--- src/rtl/alu_8bit_if.sv ---
// alu_8bit_if: operand/opcode and result/flag bundle for the registered 8-bit ALU.
// The master side drives A, B and AluOp and observes the registered outputs;
// the slave side (the ALU) does the reverse.
// Optional feature macro: ALU_CARRY_OUT_EN adds the Carry signal to the bundle.
interface alu_8bit_if;
    logic [7:0] A;
    logic [7:0] B;
    logic [3:0] AluOp;
    logic [7:0] Result;
    logic       Zero;
    logic       Negative;
    logic       Overflow;
`ifdef ALU_CARRY_OUT_EN
    logic       Carry;
`endif

    modport master (
        output A, B, AluOp,
        input  Result, Zero, Negative, Overflow
`ifdef ALU_CARRY_OUT_EN
        , input Carry
`endif
    );

    modport slave (
        input  A, B, AluOp,
        output Result, Zero, Negative, Overflow
`ifdef ALU_CARRY_OUT_EN
        , output Carry
`endif
    );
endinterface

--- src/rtl/alu_8bit.sv ---
// alu_8bit: registered 8-bit ALU for the execute stage.
// Operands and opcode are sampled on a rising clk edge and the result plus
// Zero/Negative/Overflow flags appear right after that edge, held for one cycle.
// A new operation is accepted every cycle; rst_n is synchronous and active-low.
// Optional feature macro: ALU_CARRY_OUT_EN adds a registered unsigned carry/borrow
// output (Carry) to the interface; without it the port does not exist.
module alu_8bit (
    input  logic       clk,
    input  logic       rst_n,
    alu_8bit_if.slave  bus
);

    logic [7:0] result_next;
    logic       overflow_next;

    // Next result and signed-overflow flag, purely combinational from the current operands
    always_comb begin
        result_next   = 8'h00;
        overflow_next = 1'b0;
        case (bus.AluOp)
            4'b0000: begin
                result_next   = bus.A + bus.B;
                overflow_next = (bus.A[7] == bus.B[7]) && (result_next[7] != bus.A[7]);
            end
            4'b0001: begin
                result_next   = bus.B - bus.A;
                overflow_next = (bus.B[7] != bus.A[7]) && (result_next[7] != bus.B[7]);
            end
            4'b0010: begin
                result_next   = bus.A + 8'd1;
                overflow_next = (bus.A == 8'h7F);
            end
            4'b0011: begin
                result_next   = bus.A - 8'd1;
                overflow_next = (bus.A == 8'h80);
            end
            4'b0100: begin
                result_next   = bus.A - bus.B;
                overflow_next = (bus.A[7] != bus.B[7]) && (result_next[7] != bus.A[7]);
            end
            4'b0101: result_next = (bus.A == bus.B) ? 8'h01 : 8'h00;
            4'b0110: result_next = {bus.A[6:0], 1'b0};
            4'b0111: result_next = {1'b0, bus.A[7:1]};
            4'b1000: result_next = ~bus.A;
            4'b1001: result_next = bus.A & bus.B;
            4'b1010: result_next = bus.A | bus.B;
            4'b1011: result_next = ~(bus.A & bus.B);
            4'b1100: result_next = {bus.A[6:0], bus.A[7]};
            4'b1101: result_next = {bus.A[0], bus.A[7:1]};
            4'b1110: result_next = bus.A ^ bus.B;
            4'b1111: result_next = bus.A;
        endcase
    end

    // Output register: reset wins over any op issued in the same cycle
    always_ff @(posedge clk) begin
        if (!rst_n) begin
            bus.Result   <= 8'h00;
            bus.Zero     <= 1'b0;
            bus.Negative <= 1'b0;
            bus.Overflow <= 1'b0;
        end else begin
            bus.Result   <= result_next;
            bus.Zero     <= (result_next == 8'h00);
            bus.Negative <= result_next[7];
            bus.Overflow <= overflow_next;
        end
    end

`ifdef ALU_CARRY_OUT_EN
    logic carry_next;

    // Unsigned carry for add/increment, borrow for subtracts, shifted-out bit for shifts
    always_comb begin
        carry_next = 1'b0;
        case (bus.AluOp)
            4'b0000: carry_next = (({1'b0, bus.A} + {1'b0, bus.B}) > 9'd255);
            4'b0001: carry_next = (bus.B < bus.A);
            4'b0010: carry_next = (bus.A == 8'hFF);
            4'b0011: carry_next = (bus.A == 8'h00);
            4'b0100: carry_next = (bus.A < bus.B);
            4'b0110: carry_next = bus.A[7];
            4'b0111: carry_next = bus.A[0];
            default: carry_next = 1'b0;
        endcase
    end

    // Carry register, cleared by the same synchronous reset as the other outputs
    always_ff @(posedge clk) begin
        if (!rst_n) begin
            bus.Carry <= 1'b0;
        end else begin
            bus.Carry <= carry_next;
        end
    end
`endif

endmodule

--- src/flat_wrapper.sv ---
// flat-port wrapper written by rule: the top's interface ports become plain ports
module alu_8bit_flat 
  (clk, rst_n, bus_A, bus_B, bus_AluOp, bus_Result, bus_Zero, bus_Negative, bus_Overflow);
  alu_8bit_if bus_i ();
  input  logic clk;
  input  logic rst_n;
  input wire logic [$bits(bus_i.A)-1:0] bus_A;
  input wire logic [$bits(bus_i.B)-1:0] bus_B;
  input wire logic [$bits(bus_i.AluOp)-1:0] bus_AluOp;
  output wire logic [$bits(bus_i.Result)-1:0] bus_Result;
  output wire logic [$bits(bus_i.Zero)-1:0] bus_Zero;
  output wire logic [$bits(bus_i.Negative)-1:0] bus_Negative;
  output wire logic [$bits(bus_i.Overflow)-1:0] bus_Overflow;
  assign bus_i.A = bus_A;
  assign bus_i.B = bus_B;
  assign bus_i.AluOp = bus_AluOp;
  assign bus_Result = bus_i.Result;
  assign bus_Zero = bus_i.Zero;
  assign bus_Negative = bus_i.Negative;
  assign bus_Overflow = bus_i.Overflow;
  alu_8bit u_core (.clk(clk), .rst_n(rst_n), .bus(bus_i));
endmodule
--- config.mk ---
export PLATFORM = asap7
export DESIGN_NAME = alu_8bit_flat
export DESIGN_NICKNAME = d
export VERILOG_FILES = /design/src/rtl/alu_8bit_if.sv /design/src/rtl/alu_8bit.sv /design/src/flat_wrapper.sv
export SDC_FILE = /design/constraint.sdc
export NUM_CORES = 1
export LEC_CHECK = 0
export BUFFER_PORTS_ARGS = -buffer_cell BUFx2_ASAP7_75t_R
export CAP_MARGIN = 20
export CORE_MARGIN = 1.2
export CORE_UTILIZATION = 30
export CORNER = BC
export CTS_BUF_LIST = BUFx4_ASAP7_75t_R BUFx8_ASAP7_75t_R BUFx16f_ASAP7_75t_R
export DETAILED_ROUTE_END_ITERATION = 8
export SYNTH_ARGS = -nofsm -noshare
export SYNTH_HDL_FRONTEND = slang
export SYNTH_SLANG_ARGS = --single-unit
export TNS_END_PERCENT = 30
--- constraint.sdc ---
# times in ps, capacitances in fF
create_clock -name clk -period 380 [get_ports clk]
set_input_delay 76 -clock clk [delete_from_list [all_inputs] [get_ports clk]]
set_output_delay 76 -clock clk [all_outputs]
set_load 1 [all_outputs]
# --- After elaboration in Yosys (flattened, before gate mapping) ---
# Cells that the tools add are included.
word_totals:
  register_bits: 11
  in_bits: 22
  output_inout_bits: 11
  word_cells: 46
op_classes:
  n_addsub: 5
  n_eq_ne: 24
  mux: 3
  n_bitwise: 5
  n_reduce_logical: 5
ops:
  columns: ["operator", "n"]
  rows:
  - ["$pmux W8 S16", 1]
  - ["$eq A4 B4 Y1 const B", 8]
  - ["$eq A4 B3 Y1 const B", 4]
  - ["$not A8 Y8", 2]
  - ["$sub A8 B8 Y8", 2]
  - ["$add A8 B1 Y8 const B", 1]
  - ["$add A8 B8 Y8", 1]
  - ["$and A8 B8 Y8", 1]
  - ["$eq A4 B2 Y1 const B", 2]
  - ["$eq A8 B7 Y1 const B", 1]
  - ["$eq A8 B8 Y1", 1]
  - ["$eq A8 B8 Y1 const B", 1]
  - ["$logic_not A8 Y1", 1]
  - ["$or A8 B8 Y8", 1]
  - ["$sub A8 B1 Y8 const B", 1]
  - ["$xor A8 B8 Y8", 1]
  - ["$ne A1 B1 Y1", 5]
  - ["$pmux W1 S5", 1]
  - ["$eq A4 B1 Y1 const B", 1]
  - ["$logic_not A4 Y1", 1]
  - ["$logic_and A1 B1 Y1", 3]
  - ["$eq A1 B1 Y1", 1]
  - ["$mux W1", 1]

# --- Depth between registers and ports, before layout ---
# Gate-level depths: netlist (run 1).
logic_depth:
  ltp_word: 4
  mapped_depth: 16
  mapped_depth_nobuf: 15

# --- Worst setup path before layout (run 1) ---
# Ideal clock, no wire load.
synth_path:
  path_kind: "input-to-reg"
  start: "input port bus_A[0]"
  end: "register u_core.bus.Zero (netlist name)"
  setup_time_ps: 15.4
  t_arrival_ps: 380.9
  t_required_ps: 364.6
  setup_slack_ps: -16.2
  stages: 16
  path_buffers: 1
  path_cell_list: "BUFx2 -> NAND2x1 -> INVx1 -> FAx1 -> INVx1 -> MAJx2 -> MAJx2 -> MAJx2 -> MAJx2 -> FAx1 -> INVx1 -> AO221x1 -> OR4x1 -> AO221x1 -> AOI21x1 -> AND4x2"
synth_via:
  elab_chain_len: 4
  elab_cells_between_ends: 14
  classes_between: "5 x add/sub; 1 x eq/ne; 2 x mux; 5 x bitwise; 1 x reduce/logical"
synth_lines:
  columns: ["element", "line", "source"]
  rows:
  - ["start: declaration", "flat_wrapper.sv:7", "input wire logic [$bits(bus_i.A)-1:0] bus_A;"]
  - ["parallel branches: the longest is 2 deep, another holds $sub A8 B8 Y8", null, null]
  - ["$pmux W8 S16 (*)", "alu_8bit.sv:20", "case (bus.AluOp)"]
  - ["$logic_not A8 Y1 (*)", "alu_8bit.sv:64", "bus.Zero <= (result_next == 8'h00);"]
# Mark *: on every way between the ends.
# A chain may end at the register's enable or synchronous reset.

# --- Worst setup path in the final report (run 1) ---
layout_path:
  start: "input port bus_B[0]"
  end: "register u_core.bus.Zero (netlist name)"
layout_via:
  elab_chain_len: 4
  elab_cells_between_ends: 11
  classes_between: "3 x add/sub; 1 x eq/ne; 2 x mux; 4 x bitwise; 1 x reduce/logical"
layout_lines:
  columns: ["element", "line", "source"]
  rows:
  - ["start: declaration", "flat_wrapper.sv:8", "input wire logic [$bits(bus_i.B)-1:0] bus_B;"]
  - ["parallel branches: the longest is 2 deep, another holds $sub A8 B8 Y8", null, null]
  - ["$pmux W8 S16 (*)", "alu_8bit.sv:20", null]
  - ["$logic_not A8 Y1 (*)", "alu_8bit.sv:64", null]
# Marked as above.

==> summary.txt, run 1 <==
TritonCTS Buffers - 3
Most frequent cells in the layout - 34 x INVx1, 32 x BUFx2, 31 x AO21x1
I/O Buffers - 32
Yosys top cell area share - 8.70%
CTS Hold Bufs - 0
Starting density of the core - 31.0%
Nets - 405
Share of layout cells above drive strength 1 - 43.0%
Critical Path End - u_core.bus.Zero
Die Wd - 13.8 um
DIE AREA - 189 sq um
Drt pass-1 iters - 4
Grt total ovfl - 0
Post-Syn Area per Cell - 0.110 sq um
Achievable Freq - 2.92 GHz
H-tree Lvls - 1
Setup Viol. Count Final - 0
Synth cell types - 42
M3 WL post-DR - 494 um
Total number of vias - 3341
Ys Warns - 1
Filler cell count - 628
Dpl hpwl - 795 um
Tot GR Track Use - 6.22%
Worst Slack Setup Final - 38.1 ps
Commonest non-fill, non-tap cell in the layout - INVx1
CTS tree - built
ANT cells - 0
WP data required - 407 ps
Final wirelength - 1010 um
Sequential fraction of the synthesis area - 7.53%
Register bit count reported by yosys - 10
CTS root buffer - BUFx4
Worst Setup End Kind - flip-flop
DP Cell Count - 453
Reg clk slew, reported paths - 10 ps
Die span in y - 13.8 um
Wirelength per Cell - 2.20 um
Syn Std Cell Area - 38.7 sq um
Post-synthesis cell count - 352
Final worst path period share - 90.0%
Layout Cells excl Fill - 456
Minimum clock period - 342 ps
Critical Path AT - 369 ps
Startpoint Class - input port
Peak supply drop - 0.00290 V
Number of gates resized after CTS - 0
Post-DP Area - 42.4 sq um
Clock Path Buffers - 2
Status - finished clean
Vias per std cell - 7.33
Starting DRT DRC Count - 98
Synth area leader - XNOR2x2
Place WS - -3.22 ps
Worst min path class - in -> reg
WL M2 - 393 um
CTS sink count - 10
RSZ-0062 raised after global routing - false
M4 routed WL - 104 um
Placer Congestion - 0.622
Cell Pwr Density - 5720 nW/um^2
Crit Path Max Fanout - 2
CP Class - in -> reg
Pin count of the biggest net entering global routing - 27
Syn_nets - 381
Std-Cell Core Area - 125 sq um
Slew at the pin closest to its max-slew limit - 70.5 ps
Dominant cells by area after synthesis - XNOR2x2 8.7%, DFFHQNx1 7.5%, AO21x1 7.0%
DRC viols - 0
Synthesis-to-layout area growth - 10.2%
Hold Vio Cnt, Final - 0
Highest routed layer - M5
Leak - 28.6 nW
Critical path origin - bus_B[0]
Vias in the first global route - 2979
Post-route cell area - 42.7 sq um
Max-cap violation count - 0
Post-layout util - 34.1%
Final hold slack - 65.5 ps
Post CTS Setup Buffer Count - 0
Top Ports - 33
Max-slew violation count - 0
Cell row count - 41
First-pass GRT wire length - 1580 um
Slew Limit Headroom - 78.0%
Post-route ant nets - 0
-- state kept, by name (all words and copies together), names as in the netlist --
register / cells
u_core.bus.Result: 7
u_core.bus.Negative: 1
u_core.bus.Overflow: 1
u_core.bus.Zero: 1
-- how the worst min path moves through the flow --
stage	start	to	slack, ps	cells past startpoint
after floorplan	rst_n	u_core.bus.Overflow	87	2
after global placement	rst_n	u_core.bus.Overflow	103	3
after detailed placement	rst_n	u_core.bus.Overflow	102	3
after CTS	rst_n	u_core.bus.Overflow	65	3
after global routing	rst_n	u_core.bus.Overflow	65	3
final	rst_n	u_core.bus.Overflow	66	3
-- report_power, final --
group          switching [W]  internal (W)
Clock              0.0000120     0.0000188
Sequential       0.000000982     0.0000451
Combinational      0.0000847     0.0000824
Total              0.0000977      0.000146
-- cells by family after synthesis --
group / synth area share (%)
XOR/XNOR: 13.3
buffers and inverters: 12.0
AO/OA/AOI/OAI: 31.3
flip-flops: 7.53
adder cells (fa/ha/maj): 7.08
AND/OR/NAND/NOR: 28.8
-- per-layer routing --
layer,vias up,global-route usage [%]
M1,1291,-
M2,1783,15.1
M3,245,12.9
M4,22,1.13
M5,0,0.808
M6,0,0
M7,-,0
-- area by class of cell --
cell class              instances  area (sq um)  share of cell area, %
multi-input cells             270          31.2                   73.1
clock buffers                   3         0.306                  0.718
well taps                      82          2.39                   5.60
inverters                      42          2.03                   4.75
repair buffers                 49          3.82                   8.95
flip-flops and latches         10          2.92                   6.84
-- synth_stat cells, drive strengths merged --
master / count
AND2: 24
AND3: 17
AND4: 16
AND5: 4
AO21: 31
AO22: 4
AO221: 11
AO222: 2
AO32: 8
AOI21: 6
AOI211: 3
AOI22: 3
AOI221: 4
BUF: 30
DFFHQN: 10
FA: 7
INV: 42
MAJ: 10
NAND2: 13
NOR2: 22
NOR3: 1
OA21: 16
OA211: 10
OA222: 1
OAI21: 2
OAI22: 2
OR2: 3
OR3: 8
OR4: 10
XNOR2: 23
XOR2: 9
-- per-stage QoR --
| step | setup TNS (ps) | power [W] |
|---|---|---|
| 2_1_floorplan | 0 | 0.000188 |
| 3_3_place_gp | 0 | 0.000213 |
| 3_5_place_dp | -3.22 | 0.000214 |
| 4_1_cts | 0 | 0.000244 |
| 5_1_grt | 0 | 0.000253 |
| 6_report | 0 | 0.000244 |
-- worst max-delay path, stage by stage --
cell,delay (ps)
BUFx2,14
NAND2x2,10
INVx2,7
FAx1,20
INVx1,11
MAJx2,22
MAJx2,22
MAJx2,20
MAJx2,22
FAx1,27
INVx1,8
AO221x1,21
OR4x1,24
AO221x1,24
AOI21x1,12
AND4x2,26
Note: power is estimated with default switching activity, not from simulation.
==> run 2: changes to the inputs <==
--- a/config.mk
+++ b/config.mk
@@ -12,6 +12,7 @@
 export CORNER = BC
 export CTS_BUF_LIST = BUFx4_ASAP7_75t_R BUFx8_ASAP7_75t_R BUFx16f_ASAP7_75t_R
 export DETAILED_ROUTE_END_ITERATION = 8
+export SETUP_SLACK_MARGIN = 50.0
 export SYNTH_ARGS = -nofsm -noshare
 export SYNTH_HDL_FRONTEND = slang
 export SYNTH_SLANG_ARGS = --single-unit
==> run 2 against run 1 <==
Against the previous run: worst setup slack better by 12 ps; global-route usage down 0.065 points; critical path depth unchanged; non-clock buffer count up 1; combinational power about the same; wire length down 1.9%; cell count up 0.44%; power up 5.7%; design area up 1.2%; clock power up 42%; sequential share of layout area down 0.083 points; critical endpoint unchanged; via count up 1.0%.
==> summary.txt, run 2 (synthesis gave the netlist of run 1 again) <==
M3 WL post-DR - 465 um
First-pass GRT wire length - 1560 um
Vias in the first global route - 3018
Die span in y - 13.8 um
Slew at the pin closest to its max-slew limit - 64.8 ps
Max-slew violation count - 0
H-tree Lvls - 1
Sequential group share of total power - 17.9%
Worst Setup End Kind - flip-flop
Leak - 29.1 nW
Post-layout util - 34.6%
Starting DRT DRC Count - 148
Final wirelength - 986 um
Vias per std cell - 7.37
Share of layout cells above drive strength 1 - 43.4%
Max-cap violation count - 0
DRC viols - 0
Synthesis-to-layout area growth - 11.5%
Int Power - 0.000159 W
DIE AREA - 189 sq um
Worst min path class - in -> reg
Status - finished clean
Tot GR Track Use - 6.15%
Top Ports - 33
Post-route ant nets - 0
Pin count of the biggest net entering global routing - 27
Critical Path AT - 357 ps
Cell Pwr Density - 5970 nW/um^2
Logic pwr share - 65.2%
Filler cell count - 642
Dpl hpwl - 788 um
CTS Hold Bufs - 0
Most frequent cells in the layout - 34 x INVx1, 31 x AO21x1, 30 x BUFx2
Cell row count - 41
Die Wd - 13.8 um
Wirelength per Cell - 2.15 um
Sw frac - 38.3%
WL M2 - 371 um
ANT cells - 0
Commonest non-fill, non-tap cell in the layout - INVx1
Setup Viol. Count Final - 0
Reg clk slew, reported paths - 11 ps
CP max-delay cell - FAx1
RSZ-0062 raised after global routing - true
Critical Path, Cell by Cell - BUFx12f, NAND2x2, INVx2, FAx1, INVx1, MAJx2, MAJx2, MAJx2, MAJx2, FAx1, INVx1, AO221x1, OR4x1, AO221x1, AOI21x1, AND4x2
CP peak stage delay - 27 ps
Largest register by flop count - u_core.bus.Result
Drt pass-1 iters - 4
Net switching power figure - 0.0000987 W
Slew Limit Headroom - 79.7%
Final hold slack - 65.4 ps
Max reg flops - 7
Clock Path Buffers - 2
Critical path's most frequent cell - MAJx2
Clock power share - 17.0%
CTS root buffer - BUFx4
CTS tree - built
Starting density of the core - 31.0%
CTS sink count - 10
Peak supply drop - 0.00379 V
Crit Path Max Fanout - 2
Final worst path period share - 86.7%
Grt total ovfl - 0
Startpoint Class - input port
M4 routed WL - 127 um
Achievable Freq - 3.04 GHz
TNS Setup - 0 ps
Hold Vio Cnt, Final - 0
Placer Congestion - 0.608
PnR Total Power - 0.000258 W
Total number of vias - 3376
CP Class - in -> reg
I/O Buffers - 32
TritonCTS Buffers - 3
Std-Cell Core Area - 125 sq um
Nets - 406
Minimum clock period - 329 ps
WP data required - 408 ps
run 2: layer usage:
metal | part of all wire (%) | up-vias | GRT usage, %
M6 | 0 | 0 | 0
M3 | 47 | 285 | 12.0
M1 | - | 1293 | -
M2 | 38 | 1768 | 15.5
M7 | 0 | - | 0
M5 | 2.2 | 0 | 1.11
M4 | 13 | 30 | 1.19
run 2: power by group through the flow:
stage                     sequential, W  clock [W]  combinational, W
after floorplan               0.0000471          0          0.000140
final                         0.0000461  0.0000438          0.000168
after global placement        0.0000472          0          0.000166
after detailed placement      0.0000472          0          0.000166
after global routing          0.0000462  0.0000466          0.000175
after CTS                     0.0000461  0.0000441          0.000168
run 2: final cells by class:
type,count,area (sq um),share of cell area (%)
multi-input combinational,270,31.2,72.2
timing repair buffer,50,4.17,9.66
sequential,10,2.92,6.75
tap,82,2.39,5.54
inverter,42,2.03,4.69
clock buffer,4,0.481,1.11
run 2: timing repair:
item                       4_1_cts  5_1_grt
setup endpoints to repair        1        2
gates resized for setup          7        0
pin swaps                        6        2
setup buffers                    1        0
run 2: critical path: cells and delay by family:
family	cells	cell delay (ps)
adder cells (fa/ha/maj)	6	131
AO/OA/AOI/OAI	3	57
buffers and inverters	4	35
AND/OR/NAND/NOR	3	56
run 2: final timing paths:
kind | cells past startpoint | from | to
hold / removal | 3 | rst_n | u_core.bus.Overflow
setup / recovery | 16 | bus_A[0] | u_core.bus.Zero
run 2: stage by stage:
stage	instance area [sq um]	cells	setup slack (ps)
after global placement	42.4	453	0.635
final	43.2	458	50.6
after floorplan	38.9	352	1.47
after CTS	43.2	458	49.5
after global routing	43.2	458	39.2
after detailed placement	42.4	453	-1.50
==> run 3: changes to the inputs <==
--- a/config.mk
+++ b/config.mk
@@ -7,11 +7,12 @@
 export LEC_CHECK = 0
 export BUFFER_PORTS_ARGS = -buffer_cell BUFx2_ASAP7_75t_R
 export CAP_MARGIN = 20
-export CORE_MARGIN = 1.2
+export CORE_MARGIN = 1.5
 export CORE_UTILIZATION = 30
 export CORNER = BC
 export CTS_BUF_LIST = BUFx4_ASAP7_75t_R BUFx8_ASAP7_75t_R BUFx16f_ASAP7_75t_R
 export DETAILED_ROUTE_END_ITERATION = 8
+export RECOVER_POWER = 50
 export SETUP_SLACK_MARGIN = 50.0
 export SYNTH_ARGS = -nofsm -noshare
 export SYNTH_HDL_FRONTEND = slang
==> run 3 against run 2 <==
Against the previous run: die area increased by 8.9%; design area decreased by 0.54%; sequential share of layout area about the same; sequential power about the same; critical path depth unchanged; hold slack got worse by 0.66 ps; combinational power about the same; maximum frequency about the same; clock-buffer cell count unchanged; critical path type unchanged; largest cell class unchanged.
==> summary.txt, run 3 (synthesis gave the netlist of run 1 again) <==
Setup Viol. Count Final - 0
Vias in the first global route - 3051
Final wirelength - 1010 um
Max reg flops - 7
Die span in y - 14.4 um
Cell Pwr Density - 6000 nW/um^2
Minimum clock period - 329 ps
Cell row count - 41
Wirelength per Cell - 2.20 um
Filler cell count - 637
Tot GR Track Use - 5.70%
Dpl hpwl - 800 um
WP data required - 408 ps
Max-cap violation count - 0
Critical path's most frequent cell - MAJx2
CP Class - in -> reg
Worst min path class - in -> reg
Most frequent cells in the layout - 34 x INVx1, 31 x AO21x1, 30 x BUFx2
RSZ-0062 raised after global routing - true
CTS Hold Bufs - 0
Vias per std cell - 7.40
Pin count of the biggest net entering global routing - 27
Achievable Freq - 3.04 GHz
H-tree Lvls - 1
Crit path max-delay family - adder cells
Startpoint Class - input port
CP Buf/Inv Count - 4
First-pass GRT wire length - 1570 um
Nets - 406
Worst Setup End Kind - flip-flop
Post-route cell area - 43.0 sq um
Die Wd - 14.4 um
Share of layout cells above drive strength 1 - 43.4%
Drt pass-1 iters - 4
Top Ports - 33
CTS tree - built
DIE AREA - 206 sq um
Clock Path Buffers - 2
CTS root buffer - BUFx4
Critical Path AT - 358 ps
Critical path origin - bus_A[0]
Post-DP Area - 42.4 sq um
Hold Vio Cnt, Final - 0
Largest register by flop count - u_core.bus.Result
Critical Path, Cell by Cell - BUFx3, NAND2x2, INVx2, FAx1, INVx1, MAJx2, MAJx2, MAJx2, MAJx2, FAx1, INVx1, AO221x1, OR4x1, AO221x1, AOI21x1, AND4x2
DRC viols - 0
Std-Cell Core Area - 126 sq um
Status - finished clean
Max-slew violation count - 0
Placer Congestion - 0.581
Min-Delay Startpoint - rst_n
Slew Limit Headroom - 79.1%
ANT cells - 0
CTS sink count - 10
M3 WL post-DR - 485 um
Commonest non-fill, non-tap cell in the layout - INVx1
Synthesis-to-layout area growth - 10.9%
Final worst path period share - 86.7%
WL M2 - 388 um
Starting DRT DRC Count - 108
Crit Path Max Fanout - 2
CP peak stage delay - 28 ps
I/O Buffers - 32
Peak supply drop - 0.00139 V
Slew at the pin closest to its max-slew limit - 66.7 ps
CP max-delay cell - FAx1
Post-route ant nets - 0
Leak - 28.8 nW
Total number of vias - 3388
Starting density of the core - 30.8%
TritonCTS Buffers - 3
Reg clk slew, reported paths - 10 ps
M4 routed WL - 115 um
TNS Setup - 0 ps
Grt total ovfl - 0
[run 3: worst paths after layout]
check | end | cells after the start
setup / recovery | u_core.bus.Zero | 16
hold / removal | u_core.bus.Overflow | 3
[run 3: final cells by class]
cell class / instances / area [sq um] / area share (%)
Tap cell: 82 / 2.39 / 5.57
Timing Repair Buffer: 50 / 3.94 / 9.16
Clock buffer: 4 / 0.481 / 1.12
Multi-Input combinational cell: 270 / 31.2 / 72.6
Inverter: 42 / 2.03 / 4.72
Sequential cell: 10 / 2.92 / 6.79
[run 3: through the flow]
stage          setup slack, ps  total power (W)  util [%]  std cells  hold WS (ps)
6_report                  50.6         0.000258      34.2        458          64.8
3_5_place_dp             -3.84         0.000214      33.7        453           102
4_1_cts                   50.8         0.000258      34.2        458          64.7
5_1_grt                   44.3         0.000266      34.2        458          64.8
2_1_floorplan             1.47         0.000188         -        352          86.6
3_3_place_gp             0.700         0.000213      33.7        453           103
[run 3: routing by layer]
layer  up-vias  global-route usage (%)  share of wire (%)
M6           0                       0                  0
M4          22                    1.61                 11
M7           -                       0                  0
M5           0                   0.924                1.9
M3         250                    11.5                 48
M1        1294                       -                  -
M2        1822                    13.4                 38
[run 3: timing repair]
action                                  in CTS  in global routing
endpoints found under the setup margin       2                  1
pin swaps                                    5                  0
endpoints found under the hold margin        0                  0
setup buffers                                1                  0
resized for setup                            2                  0
[run 3: report_power, final]
part / switching, W / internal (W) / leakage (nW)
clock network: 0.0000132 / 0.0000305 / 0.381
logic: 0.0000849 / 0.0000830 / 26.8
registers: 0.000000957 / 0.0000451 / 1.62
total: 0.0000990 / 0.000159 / 28.8
